File: src/rtl/lcm_structural.sv
// rtl/lcm_structural.sv - LCM by repeated addition of two accumulators until they meet.
// Optional addition counter port iters is enabled by defining LCM_ITER_CNT_EN.
module lcm_structural #(
    parameter int WIDTH = 4
) (
    input  logic               clk,
    input  logic               clear,
    input  logic [WIDTH-1:0]   A,
    input  logic [WIDTH-1:0]   B,
    input  logic               ready,
    output logic               busy,
    output logic               done,
`ifdef LCM_ITER_CNT_EN
    output logic [2*WIDTH-1:0] lcm,
    output logic [WIDTH:0]     iters
`else
    output logic [2*WIDTH-1:0] lcm
`endif
);

    localparam int AW = 2 * WIDTH;

    typedef enum logic [1:0] {
        S_IDLE = 2'd0,
        S_RUN  = 2'd1,
        S_DONE = 2'd2
    } state_t;

    state_t          state;
    state_t          state_next;

    logic [WIDTH-1:0] op_a;
    logic [WIDTH-1:0] op_b;
    logic [AW-1:0]    acc_a;
    logic [AW-1:0]    acc_b;

    logic             load;
    logic             finish;
    logic             step;
    logic             any_zero;
    logic             acc_eq;
    logic             acc_lt;
    logic [AW-1:0]    add_lhs;
    logic [AW-1:0]    add_rhs;
    logic [AW-1:0]    add_sum;

    assign any_zero = (op_a == '0) || (op_b == '0);
    assign acc_eq   = (acc_a == acc_b);
    assign acc_lt   = (acc_a < acc_b);

    // Single shared adder: advance whichever accumulator is behind.
    assign add_lhs = acc_lt ? acc_a : acc_b;
    assign add_rhs = acc_lt ? {{WIDTH{1'b0}}, op_a} : {{WIDTH{1'b0}}, op_b};
    assign add_sum = add_lhs + add_rhs;

    assign busy = (state == S_RUN) || (state == S_DONE);
    assign done = (state == S_DONE);

    always_comb begin
        state_next = state;
        load       = 1'b0;
        finish     = 1'b0;
        step       = 1'b0;
        case (state)
            S_IDLE: begin
                if (ready) begin
                    load       = 1'b1;
                    state_next = S_RUN;
                end
            end
            S_RUN: begin
                if (any_zero || acc_eq) begin
                    finish     = 1'b1;
                    state_next = S_DONE;
                end else begin
                    step = 1'b1;
                end
            end
            S_DONE: begin
                state_next = S_IDLE;
            end
            default: begin
                state_next = S_IDLE;
            end
        endcase
    end

    always_ff @(posedge clk) begin
        if (!clear) begin
            state <= S_IDLE;
            op_a  <= '0;
            op_b  <= '0;
            acc_a <= '0;
            acc_b <= '0;
            lcm   <= '0;
        end else begin
            state <= state_next;
            if (load) begin
                op_a  <= A;
                op_b  <= B;
                acc_a <= {{WIDTH{1'b0}}, A};
                acc_b <= {{WIDTH{1'b0}}, B};
            end
            if (finish) begin
                lcm <= any_zero ? '0 : acc_a;
            end
            if (step) begin
                if (acc_lt) begin
                    acc_a <= add_sum;
                end else begin
                    acc_b <= add_sum;
                end
            end
        end
    end

`ifdef LCM_ITER_CNT_EN
    always_ff @(posedge clk) begin
        if (!clear) begin
            iters <= '0;
        end else if (load) begin
            iters <= '0;
        end else if (step) begin
            iters <= iters + 1'b1;
        end
    end
`endif

endmodule

File: config.mk
export PLATFORM = ihp-sg13g2
export DESIGN_NAME = lcm_structural
export DESIGN_NICKNAME = d
export VERILOG_FILES = /design/src/rtl/lcm_structural.sv
export SDC_FILE = /design/constraint.sdc
export NUM_CORES = 1
export LEC_CHECK = 0
export BUFFER_PORTS_ARGS = -buffer_cell sg13g2_buf_2
export CAP_MARGIN = 20
export CELL_PAD_IN_SITES_DETAIL_PLACEMENT = 0
export CELL_PAD_IN_SITES_GLOBAL_PLACEMENT = 2
export CORE_MARGIN = 20
export CORE_UTILIZATION = 39
export CTS_CLUSTER_SIZE = 7
export DETAILED_ROUTE_END_ITERATION = 10
export HOLD_SLACK_MARGIN = 0.06
export PLACE_DENSITY = 0.78
export SLEW_MARGIN = 20
export SYNTH_ARGS = -nofsm -noshare
export SYNTH_HDL_FRONTEND = slang
export SYNTH_SLANG_ARGS = --single-unit
File: constraint.sdc
create_clock -name clk -period 1.85 [get_ports clk]
set_input_delay 0.0925 -clock clk [delete_from_list [all_inputs] [get_ports clk]]
set_output_delay 0.0925 -clock clk [all_outputs]
set_load 0.1 [all_outputs]
After elaboration in Yosys (flattened, before gate mapping)
Index checks and enable logic that the tools add are counted.
{"block": "totals", "out_inout_bits": 10, "word_cells": 38, "register_bits": 34}
{"block": "op_classes", "n_eq_ne": 5, "reduce_logical": 7, "n_addsub": 1, "n_mux": 18, "magnitude_cmp": 1}
{"operator": "two-way mux 8 bit", "n": 8}
{"operator": "adder 8 x 4 -> 8 bit", "n": 1}
{"operator": "equality test 8 bit", "n": 1}
{"operator": "logical NOT 4 bit", "n": 2}
{"operator": "less-than comparator 8 bit", "n": 1}
{"operator": "two-way mux 1 bit", "n": 6}
{"operator": "two-way mux 2 bit", "n": 2}
{"operator": "two-way mux 4 bit", "n": 1}
{"operator": "case mux 2 bit (2 select lines)", "n": 1}
{"operator": "logical OR 1 bit", "n": 3}
{"operator": "equality test 2 x 1 -> 1 bit, second input constant", "n": 1}
{"operator": "equality test 2 bit, second input constant", "n": 1}
{"operator": "logical NOT 2 bit", "n": 1}
{"operator": "inequality test 2 x 1 -> 1 bit, second input constant", "n": 1}
{"operator": "inequality test 2 bit, second input constant", "n": 1}
{"operator": "AND reduction 2 bit", "n": 1}

Logic depth before layout (Yosys ltp)
Gate-level depths: netlist (run 1).
{"block": "depth", "ltp_word": 6, "mapped_depth": 10, "ltp_nobuf": 7}

Worst setup path after synthesis (run 1)
OpenSTA, ideal clock, no wires.
{"block": "synth_timing", "path_kind": "register to output", "start": "reg state[1]", "end": "out busy", "t_required_ns": 1.757, "t_arrival_ns": 1.349, "path_buffers": 0, "setup_slack_ns": 0.409, "stages_incl_launch_ff": 3, "path_cell_list": "dfrbpq_1 -> nor2b_1 -> or2_1"}
{"block": "synth_between", "elab_chain_len": 2, "word_cells_on_any_way": 3}
{"item": "start, declared", "line_no": "29", "text": "state_t state;"}
{"item": "start signal, assigned", "line_no": "97", "text": "state <= state_next;"}
{"item": "equality test 2 bit"}
{"item": "named net done", "line_no": "12", "text": "output logic done,"}
{"item": "logical OR 1 bit", "line_no": "56", "text": "assign busy = (state == S_RUN) || (state == S_DONE);"}
{"item": "end, declared", "line_no": "11", "text": "output logic busy,"}
The timed path passes the listed nets, and every way through them passes these cells.

Worst setup path after layout (run 1)
{"block": "layout_timing", "start": "reg acc_a[1]", "end": "reg acc_a[4]"}
{"block": "layout_between", "elab_chain_len": 5, "word_cells_on_any_way": 10}
{"item": "start, declared", "line_no": "34", "text": "logic [AW-1:0] acc_a;"}
{"item": "start signal, assigned", "line_no": "101", "text": "acc_a <= {{WIDTH{1'b0}}, A};"}
{"item": "start signal, assigned", "line_no": "109", "text": "acc_a <= add_sum;"}
{"item": "less-than comparator 8 bit or equality test 8 bit (tied branches)", "line_no": "49, 48"}
{"item": "two-way mux 8 bit, or another cell as far along", "line_no": "52", "text": "assign add_lhs = acc_lt ? acc_a : acc_b;"}
{"item": "adder 8 x 4 -> 8 bit or two-way mux 1 bit (tied branches)", "line_no": "54, 72"}
{"item": "two-way mux 8 bit or two-way mux 1 bit (tied branches)", "line_no": "108, 64"}
{"item": "two-way mux 8 bit (*)", "line_no": "107", "text": "if (step) begin"}
Every way passes the cells marked *; elsewhere a longest branch is shown, timed or not.
A chain may end at the register's enable or synchronous reset.

==> results of run 1 <==
-- timing repair --
action,CTS,global route
setup buffers,0,0
setup endpoints to repair,0,0
hold endpoints to repair,10,1
hold buffers,5,1
-- registers in the layout (all words and copies together), names as in the netlist --
name	count
state	2
acc_a	8
acc_b	8
op_b	4
lcm	8
op_a	4
-- layout by cell type, fill, tap and decap left out, types with 6 or more instances in the layout --
cell	netlist	final
a21oi_1	32	32
nor3_1	21	21
o21ai_1	26	26
dfrbpq_1	34	34
buf_4	2	9
xor2_1	6	6
or2_1	8	8
inv_1	11	17
xnor2_1	13	13
and2_1	10	10
tiehi	1	34
nand3_1	13	13
dlygate4sd3_1	0	6
nand2_1	37	37
buf_1	4	14
buf_2	4	20
nor2_1	14	14
nand2b_1	11	11
-- tightest hold or removal path: stages --
cell     delay, ps
buf_2           60
nand2_1         50
a21oi_1         60
-- kinds of logic (layout without fill, tap and decap cells) --
group / after synthesis / after routing / share of synthesized area
other: 1 / 34 / 0.00176
buffers and inverters: 22 / 66 / 0.0431
muxes: 3 / 3 / 0.0132
AOI/OAI and AO/OA: 74 / 74 / 0.179
xor gates and xnor gates: 19 / 19 / 0.0668
and+or+nand+nor: 137 / 137 / 0.293
DFF: 34 / 34 / 0.403
-- how the worst max path moves through the flow --
stage | end | slack, ps | depth (start not counted) | from
3_3_place_gp | acc_b[6]$_SDFF_PN0_ | 290 | 8 | acc_a[7]$_SDFF_PN0_
6_report | acc_a[4]$_SDFF_PN0_ | 180 | 8 | acc_a[1]$_SDFF_PN0_
4_1_cts | acc_b[6]$_SDFF_PN0_ | 200 | 8 | acc_a[1]$_SDFF_PN0_
2_1_floorplan | busy | 410 | 2 | state[1]$_SDFFE_PN0P_
3_5_place_dp | acc_b[6]$_SDFF_PN0_ | 240 | 8 | acc_a[1]$_SDFF_PN0_
5_1_grt | acc_a[4]$_SDFF_PN0_ | 40 | 8 | acc_a[1]$_SDFF_PN0_
-- power groups by stage --
stage / Sequential (mW) / Clock, mW / Combinational [mW]
floorplan: 1.06 / 0 / 0.178
global placement: 1.06 / 0 / 0.231
detailed placement: 1.06 / 0 / 0.230
CTS: 1.05 / 0.397 / 0.239
global route: 1.05 / 0.430 / 0.267
finish: 1.05 / 0.381 / 0.242
-- layout make-up --
type                    count  share of cell area
clock buffers               9              0.0272
clock inverters             6             0.00681
inverters                  11              0.0125
multi-input cells         233               0.475
flip-flops and latches     34               0.347
tie cells                  34              0.0515
repair buffers             40              0.0795
-- layer usage --
layer / track usage / part of all wire / wire length [um]
Metal2: 0.152 / 0.54 / 4690
Metal3: 0.0990 / 0.44 / 3880
Metal4: 0 / 0.020 / 179
Metal5: 0 / 0 / 0
-- metrics by stage --
| step | power, mW | std cells | hold slack [ps] |
|---|---|---|---|
| after global routing | 1.75 | 367 | 60.4 |
| after detailed placement | 1.29 | 346 | 276 |
| after global placement | 1.29 | 346 | 272 |
| after floorplan | 1.23 | 323 | 180 |
| final | 1.67 | 367 | 69.9 |
| after CTS | 1.68 | 366 | 62.3 |
==> flow_summary.json, run 1 <==
{
  "outcome": "completed",
  "pre_cts_ws_ps": 236,
  "place_congestion": 0.481,
  "utilization": 0.475,
  "path_max_fanout": 8,
  "fin_tns_setup_ps": 0,
  "fmax_ghz": 0.600,
  "fin_nets": 374,
  "synth_seq_cells": 34,
  "die_h_um": 143,
  "io_buffers": 20,
  "track_usage": 0.0611,
  "worstHoldPathType": "in2reg",
  "routedWlPerCell_um": 23.8,
  "reg2reg_depth": 8,
  "path_common_cell": "a221oi_1",
  "wl_mm": 8.75,
  "place_area_um2": 4530,
  "path_buf_inv": 1,
  "critPathMaxStageDelay_ps": 280,
  "p_int_mw": 1.30,
  "synth-seq-area-share": 0.403,
  "path_cells": "nor2b_1 > a221oi_1 > nand2_1 > a221oi_1 > buf_1 > a21oi_2 > o21ai_1 > a21oi_1",
  "grt_pass1_wl_mm": 13.6,
  "design_area_um2": 4800,
  "crit_path_top_delay_cell": "a221oi_1",
  "multi_input_area_um2": 2280,
  "worstSkewPairLatency_ps": 230,
  "dp.final_hpwl_mm": 6.66,
  "ioPinCount": 21,
  "p_seq_frac": 0.627,
  "worst_setup_path_start_kind": "register",
  "seq_area_um2": 1670,
  "synth_top_area_cell": "dfrbpq_1",
  "worstMarginPinSlew_ps": 365,
  "synth.avg_cell_area_um2": 14.2,
  "maxCapViolCount": 0,
  "netlist-cell-type-count": 32,
  "cts_tree": "done",
  "synth-main-ff-cell": "dfrbpq_1",
  "power_frac_comb": 0.145,
  "cp_top_family": "compound AO/OA/AOI/OAI gates",
  "r2r_start": "acc_a[1]$_SDFF_PN0_",
  "grt_antenna_before_repair": 0,
  "cts_buffers": 9,
  "finalCritPeriodShare": 0.901,
  "cts_root_buffer": "buf_4",
  "holdCritStartpoint": "A[3]",
  "vias_per_cell": 5.97,
  "switching_share": 0.221,
  "finalMaxSlewViolations": 0,
  "setup_viol": 0,
  "row_count": 26,
  "netlist_instances": 290,
  "fanout_violations": 0,
  "synthTopCellsByArea": "dfrbpq_1, a21oi_1, nand2_1, o21ai_1, nor3_1",
  "hold_end": "op_a[3]$_SDFFE_PN0P_",
  "switchingPower_mw": 0.369,
  "synth_top_area_frac": 0.403,
  "ant_nets": 0,
  "drt_iter0_drc": 123,
  "clock_skew_ps": 8.71,
  "endpoint_kind": "register",
  "pwr-share-clk": 0.228,
  "syn2layout_area_growth_pct": 16.1,
  "netlist_top_cells_count": "nand2_1, dfrbpq_1, a21oi_1",
  "nWellTaps": 0,
  "initial_core_util": 0.409,
  "drive_above_1_share": 0.0926,
  "r2r_setup_slack_ps": 180,
  "cts.sinks": 34,
  "cts_max_level": 3,
  "required_ps": 1960,
  "fin_ws_ps": 183,
  "vias": 2192,
  "hold_depth": 3,
  "first_pass_iters": 4,
  "grt_overflow_total": 0,
  "route.detailed.drc": 0,
  "post-route-min-period_ps": 1670,
  "coreArea_um2": 10100,
  "rsz0062_at_grt": "no",
  "relSlewSlack": 0.854,
  "clockBufferDepth": 2,
  "p_leak_nw": 345,
  "n_fill_cell": 636,
  "grt_pass1_vias": 2225,
  "path_class": "reg2reg",
  "cp.arrival_ps": 1780,
  "clk_pin_slew_ps": 50,
  "yosysMostFrequentCell": "nand2_1",
  "ys_warn_count": 1,
  "grt_max_degree": 9,
  "post_cts_resized": 0,
  "die_w_um": 143,
  "fp.dieArea_um2": 20400,
  "num_antenna_cells": 0,
  "ir_drop_v": 0.00259,
  "rr_endpoint": "acc_a[4]$_SDFF_PN0_",
  "syn_area_um2": 4130,
  "final_hold_viol_count": 0,
  "p_per_area_nw_per_um2": 348
}
(Power assumes the default switching activity.)
==> inputs of run 2 (changes only) <==
--- a/config.mk
+++ b/config.mk
@@ -13,6 +13,7 @@
 export CORE_UTILIZATION = 39
 export CTS_CLUSTER_SIZE = 7
 export DETAILED_ROUTE_END_ITERATION = 10
+export GPL_TIMING_DRIVEN = 0
 export HOLD_SLACK_MARGIN = 0.06
 export PLACE_DENSITY = 0.78
 export SLEW_MARGIN = 20
==> flow_summary.json, run 2 (synthesis gave the netlist of run 1 again) <==
{
  "path_buf_inv": 7,
  "ant_nets": 0,
  "route.detailed.drc": 0,
  "p_leak_nw": 334,
  "fin_cells": 379,
  "pre_cts_ws_ps": -95.4,
  "dp_cells": 354,
  "rsz0062_at_grt": "no",
  "track_usage": 0.0630,
  "layout.cells.most_common": "nand2_1",
  "worstSkewPairLatency_ps": 230,
  "relSlewSlack": 0.855,
  "path_max_fanout": 8,
  "drive_above_1_share": 0.121,
  "p_per_area_nw_per_um2": 343,
  "dp.final_hpwl_mm": 7.10,
  "path_class": "reg2reg",
  "setup_viol": 0,
  "critPathMaxStageDelay_ps": 200,
  "grt_overflow_total": 0,
  "grt_max_degree": 9,
  "worst_setup_path_start_kind": "register",
  "fin_tns_setup_ps": 0,
  "worstMarginPinSlew_ps": 364,
  "drt_iter0_drc": 73,
  "die_w_um": 143,
  "vias_per_cell": 5.70,
  "place_congestion": 0.482,
  "post-route-min-period_ps": 1750,
  "fin_nets": 386,
  "cts_tree": "done",
  "reg2reg_depth": 14,
  "nWellTaps": 0,
  "cts_max_level": 3,
  "path_common_cell": "buf_2",
  "grt_pass1_wl_mm": 13.9,
  "cts.sinks": 34,
  "worstHoldPathType": "in2reg",
  "fanout_violations": 0,
  "whs_ps": 90.6,
  "cp.arrival_ps": 1840,
  "largestRegisters": "acc_a: 8 flops, acc_b: 8 flops, lcm: 8 flops",
  "path_depth": 14,
  "final_cell_mix": "nand2_1, dfrbpq_1, tiehi, a21oi_1, buf_2",
  "cts_root_buffer": "buf_4",
  "total_power_mw": 1.70,
  "finalCritPeriodShare": 0.943,
  "path_cells": "buf_8 > buf_2 > nor2b_1 > a221oi_1 > buf_2 > and2_1 > o21ai_1 > buf_4 > buf_2 > buf_4 > buf_2 > nor3_1 > a21oi_1 > a21oi_1",
  "vias": 2162,
  "die_h_um": 143,
  "hold_depth": 3,
  "required_ps": 1950,
  "maxCapViolCount": 0,
  "wl_mm": 9.13,
  "final_hold_viol_count": 0,
  "syn2layout_area_growth_pct": 19.8,
  "grt_antenna_before_repair": 0,
  "routedWlPerCell_um": 24.1,
  "row_count": 26,
  "initial_core_util": 0.409,
  "endpoint_kind": "register",
  "cts_buffers": 9,
  "first_pass_iters": 4,
  "finalMaxSlewViolations": 0,
  "ir_drop_v": 0.00347,
  "outcome": "completed",
  "fp.dieArea_um2": 20400,
  "fmax_ghz": 0.573,
  "ioPinCount": 21,
  "coreArea_um2": 10100,
  "num_antenna_cells": 0,
  "clock_skew_ps": 5.19,
  "fin_ws_ps": 105,
  "clk_pin_slew_ps": 40,
  "clockBufferDepth": 2,
  "crit_path_top_delay_cell": "dfrbpq_1",
  "cp_top_family": "buffers and inverters",
  "io_buffers": 20,
  "grt_pass1_vias": 2194
}
==> run 2: worst min-delay path, delay by kind of cell <==
family	cells	cell delay, ps
buf+inv	1	110
compound gates	1	60
simple gates	1	30
==> run 2: final cells by class <==
cell class,instances,area (um2)
inverter,11,59.9
fill,649,5150
sequential,34,1670
buffer,11,118
clock buffer,9,131
multi-input combinational,233,2280
timing repair buffer,41,415
clock inverter,6,32.7
tie,34,247
==> run 2: metrics by stage <==
| stage | instance area, um2 | utilization |
|---|---|---|
| 6_report | 4950 | 0.490 |
| 5_1_grt | 4950 | 0.490 |
| 4_1_cts | 4940 | 0.490 |
| 3_5_place_dp | 4630 | 0.459 |
| 3_3_place_gp | 4550 | 0.451 |
| 2_1_floorplan | 4370 | - |
==> run 2: repair_timing <==
| action | CTS | global route |
|---|---|---|
| hold buffers | 8 | 0 |
| pin swaps | 0 | 0 |
| endpoints found under the hold margin | 13 | 0 |
| resized for setup | 2 | 2 |
| endpoints found under the setup margin | 7 | 11 |
| setup buffers | 2 | 0 |
==> run 2: power breakdown <==
group	switching, mW	internal, mW
registers	0.0228	1.03
clock network	0.188	0.188
logic	0.160	0.110
==> run 2: metal layers <==
layer,vias up,global-route usage,wire length [um]
Metal5,-,0,0
Metal4,0,0,115
Metal3,26,0.104,4110
Metal2,955,0.154,4900
Metal1,1181,-,-
==> run 2: worst paths after layout <==
check | start | end | slack (ps)
min | clear | acc_a[3]$_SDFF_PN0_ | 90
min reg2reg | lcm[2]$_SDFFE_PN0P_ | lcm[2]$_SDFFE_PN0P_ | 280
max reg2reg | acc_a[2]$_SDFF_PN0_ | acc_a[2]$_SDFF_PN0_ | 100
max | acc_a[2]$_SDFF_PN0_ | acc_a[2]$_SDFF_PN0_ | 100
==> inputs of run 3 (changes only) <==
--- a/config.mk
+++ b/config.mk
@@ -15,7 +15,7 @@
 export DETAILED_ROUTE_END_ITERATION = 10
 export GPL_TIMING_DRIVEN = 0
 export HOLD_SLACK_MARGIN = 0.06
-export PLACE_DENSITY = 0.78
+export PLACE_DENSITY_LB_ADDON = 0.1
 export SLEW_MARGIN = 20
 export SYNTH_ARGS = -nofsm -noshare
 export SYNTH_HDL_FRONTEND = slang
==> flow_summary.json, run 3 (synthesis gave the netlist of run 1 again) <==
{
  "power_frac_comb": 0.159,
  "routedWlPerCell_um": 24.2,
  "cts.sinks": 34,
  "fin_nets": 385,
  "first_pass_iters": 4,
  "grt_overflow_total": 0,
  "r2r_setup_slack_ps": 130,
  "outcome": "completed",
  "track_usage": 0.0650,
  "p_per_area_nw_per_um2": 345,
  "vias_per_cell": 5.73,
  "worstHoldPathType": "in2reg",
  "rsz0062_at_grt": "no",
  "utilization": 0.490,
  "die_w_um": 143,
  "dp.final_hpwl_mm": 7.06,
  "finalMaxSlewViolations": 0,
  "fanout_violations": 0,
  "worst_setup_path_start_kind": "register",
  "ir_drop_v": 0.00206,
  "syn2layout_area_growth_pct": 19.8,
  "pwr-share-clk": 0.226,
  "largestRegisters": "acc_a: 8 flops, acc_b: 8 flops, lcm: 8 flops",
  "drt_iter0_drc": 121,
  "worstSkewPairLatency_ps": 230,
  "clockBufferDepth": 2,
  "clock_skew_ps": 9.75,
  "num_antenna_cells": 0,
  "fp.dieArea_um2": 20400,
  "cp.arrival_ps": 1810,
  "path_cells": "buf_8 > buf_2 > nor2b_1 > a221oi_1 > and2_1 > o21ai_1 > buf_4 > buf_2 > buf_4 > buf_2 > nor3_1 > a21oi_1 > a21oi_1",
  "cp_top_family": "buffers and inverters",
  "p_int_mw": 1.32,
  "cts_max_level": 3,
  "grt_max_degree": 9,
  "fin_tns_setup_ps": 0,
  "critPathMaxStageDelay_ps": 190,
  "worstMarginPinSlew_ps": 365,
  "endpoint_kind": "register",
  "setup_viol": 0,
  "vias": 2167,
  "path_class": "reg2reg",
  "required_ps": 1940,
  "ioPinCount": 21,
  "final_cell_mix": "nand2_1, dfrbpq_1, tiehi, a21oi_1, buf_2",
  "grt_pass1_wl_mm": 14.3,
  "path_max_fanout": 8,
  "cts_root_buffer": "buf_4",
  "p_seq_frac": 0.615,
  "finalCritPeriodShare": 0.929,
  "grt_pass1_vias": 2274,
  "row_count": 26,
  "relSlewSlack": 0.854,
  "nWellTaps": 0,
  "post-route-min-period_ps": 1720,
  "layout.cells.most_common": "nand2_1",
  "crit_path_top_delay_cell": "dfrbpq_1",
  "switching_share": 0.224,
  "route.detailed.drc": 0,
  "cts_tree": "done",
  "design_area_um2": 4950,
  "io_buffers": 20,
  "place_area_um2": 4630,
  "final_hold_viol_count": 0,
  "p_leak_nw": 338,
  "die_h_um": 143,
  "fin_ws_ps": 131,
  "coreArea_um2": 10100,
  "fmax_ghz": 0.582,
  "maxCapViolCount": 0,
  "dp_cells": 354,
  "initial_core_util": 0.409,
  "clk_pin_slew_ps": 50,
  "pre_cts_ws_ps": -104,
  "drive_above_1_share": 0.124,
  "wl_mm": 9.16,
  "cts_buffers": 9,
  "path_buf_inv": 6,
  "switchingPower_mw": 0.382,
  "ant_nets": 0,
  "fin_cells": 378,
  "path_common_cell": "buf_2",
  "place_congestion": 0.475,
  "grt_antenna_before_repair": 0
}
==> run 3: cell count changes in the layout (fill, tap and decap cells not counted) <==
cell | previous run | this run
a21oi_1 | 32 | 31
a21oi_2 | 3 | 4
buf_1 | 12 | 11
==> run 3: worst min-delay path: cells and delay by family <==
| family | cells | cell delay (ps) |
|---|---|---|
| and+or+nand+nor | 1 | 30 |
| AOI/OAI and AO/OA | 1 | 60 |
| buffers and inverters | 1 | 110 |
==> run 3: routing by layer <==
layer	track usage	part of all wire	routed length (um)
Metal5	0	0	0
Metal4	0	0.034	307
Metal3	0.105	0.44	4030
Metal2	0.161	0.53	4820
==> run 3: cell type report <==
cell class                 instances  area (um2)
sequential                        34        1670
inverter                          11        59.9
multi-input combinational        233        2280
tie                               34         247
fill                             618        5150
timing repair buffer              40         408
clock inverter                     6        32.7
buffer                            11         118
clock buffer                       9         131
==> run 3: worst paths after layout <==
path / end / cells after the start / startpoint
max: acc_a[2]$_SDFF_PN0_ / 13 / acc_a[2]$_SDFF_PN0_
min: acc_a[3]$_SDFF_PN0_ / 3 / clear
max reg2reg: acc_a[2]$_SDFF_PN0_ / 13 / acc_a[2]$_SDFF_PN0_
min reg2reg: lcm[6]$_SDFFE_PN0P_ / 2 / lcm[6]$_SDFFE_PN0P_
==> run 3: through the flow <==
stage / power, mW / hold slack (ps)
floorplan: 1.23 / 180
global placement: 1.30 / 272
detailed placement: 1.32 / 276
CTS: 1.72 / 75.5
global route: 1.78 / 75.7
finish: 1.70 / 83.9
==> run 3: timing repair <==
action / in CTS / in global routing
setup buffers: 1 / 0
setup endpoints to repair: 7 / 12
resized for setup: 2 / 4
pin swaps: 0 / 1
hold buffers: 8 / 0
endpoints found under the hold margin: 13 / 0
==> run 3: power by group through the flow <==
stage | combinational, mW | sequential [mW] | clock [mW]
after floorplan | 0.178 | 1.06 | 0
after global placement | 0.241 | 1.06 | 0
after detailed placement | 0.256 | 1.06 | 0
after CTS | 0.270 | 1.05 | 0.399
after global routing | 0.298 | 1.05 | 0.431
final | 0.272 | 1.05 | 0.385
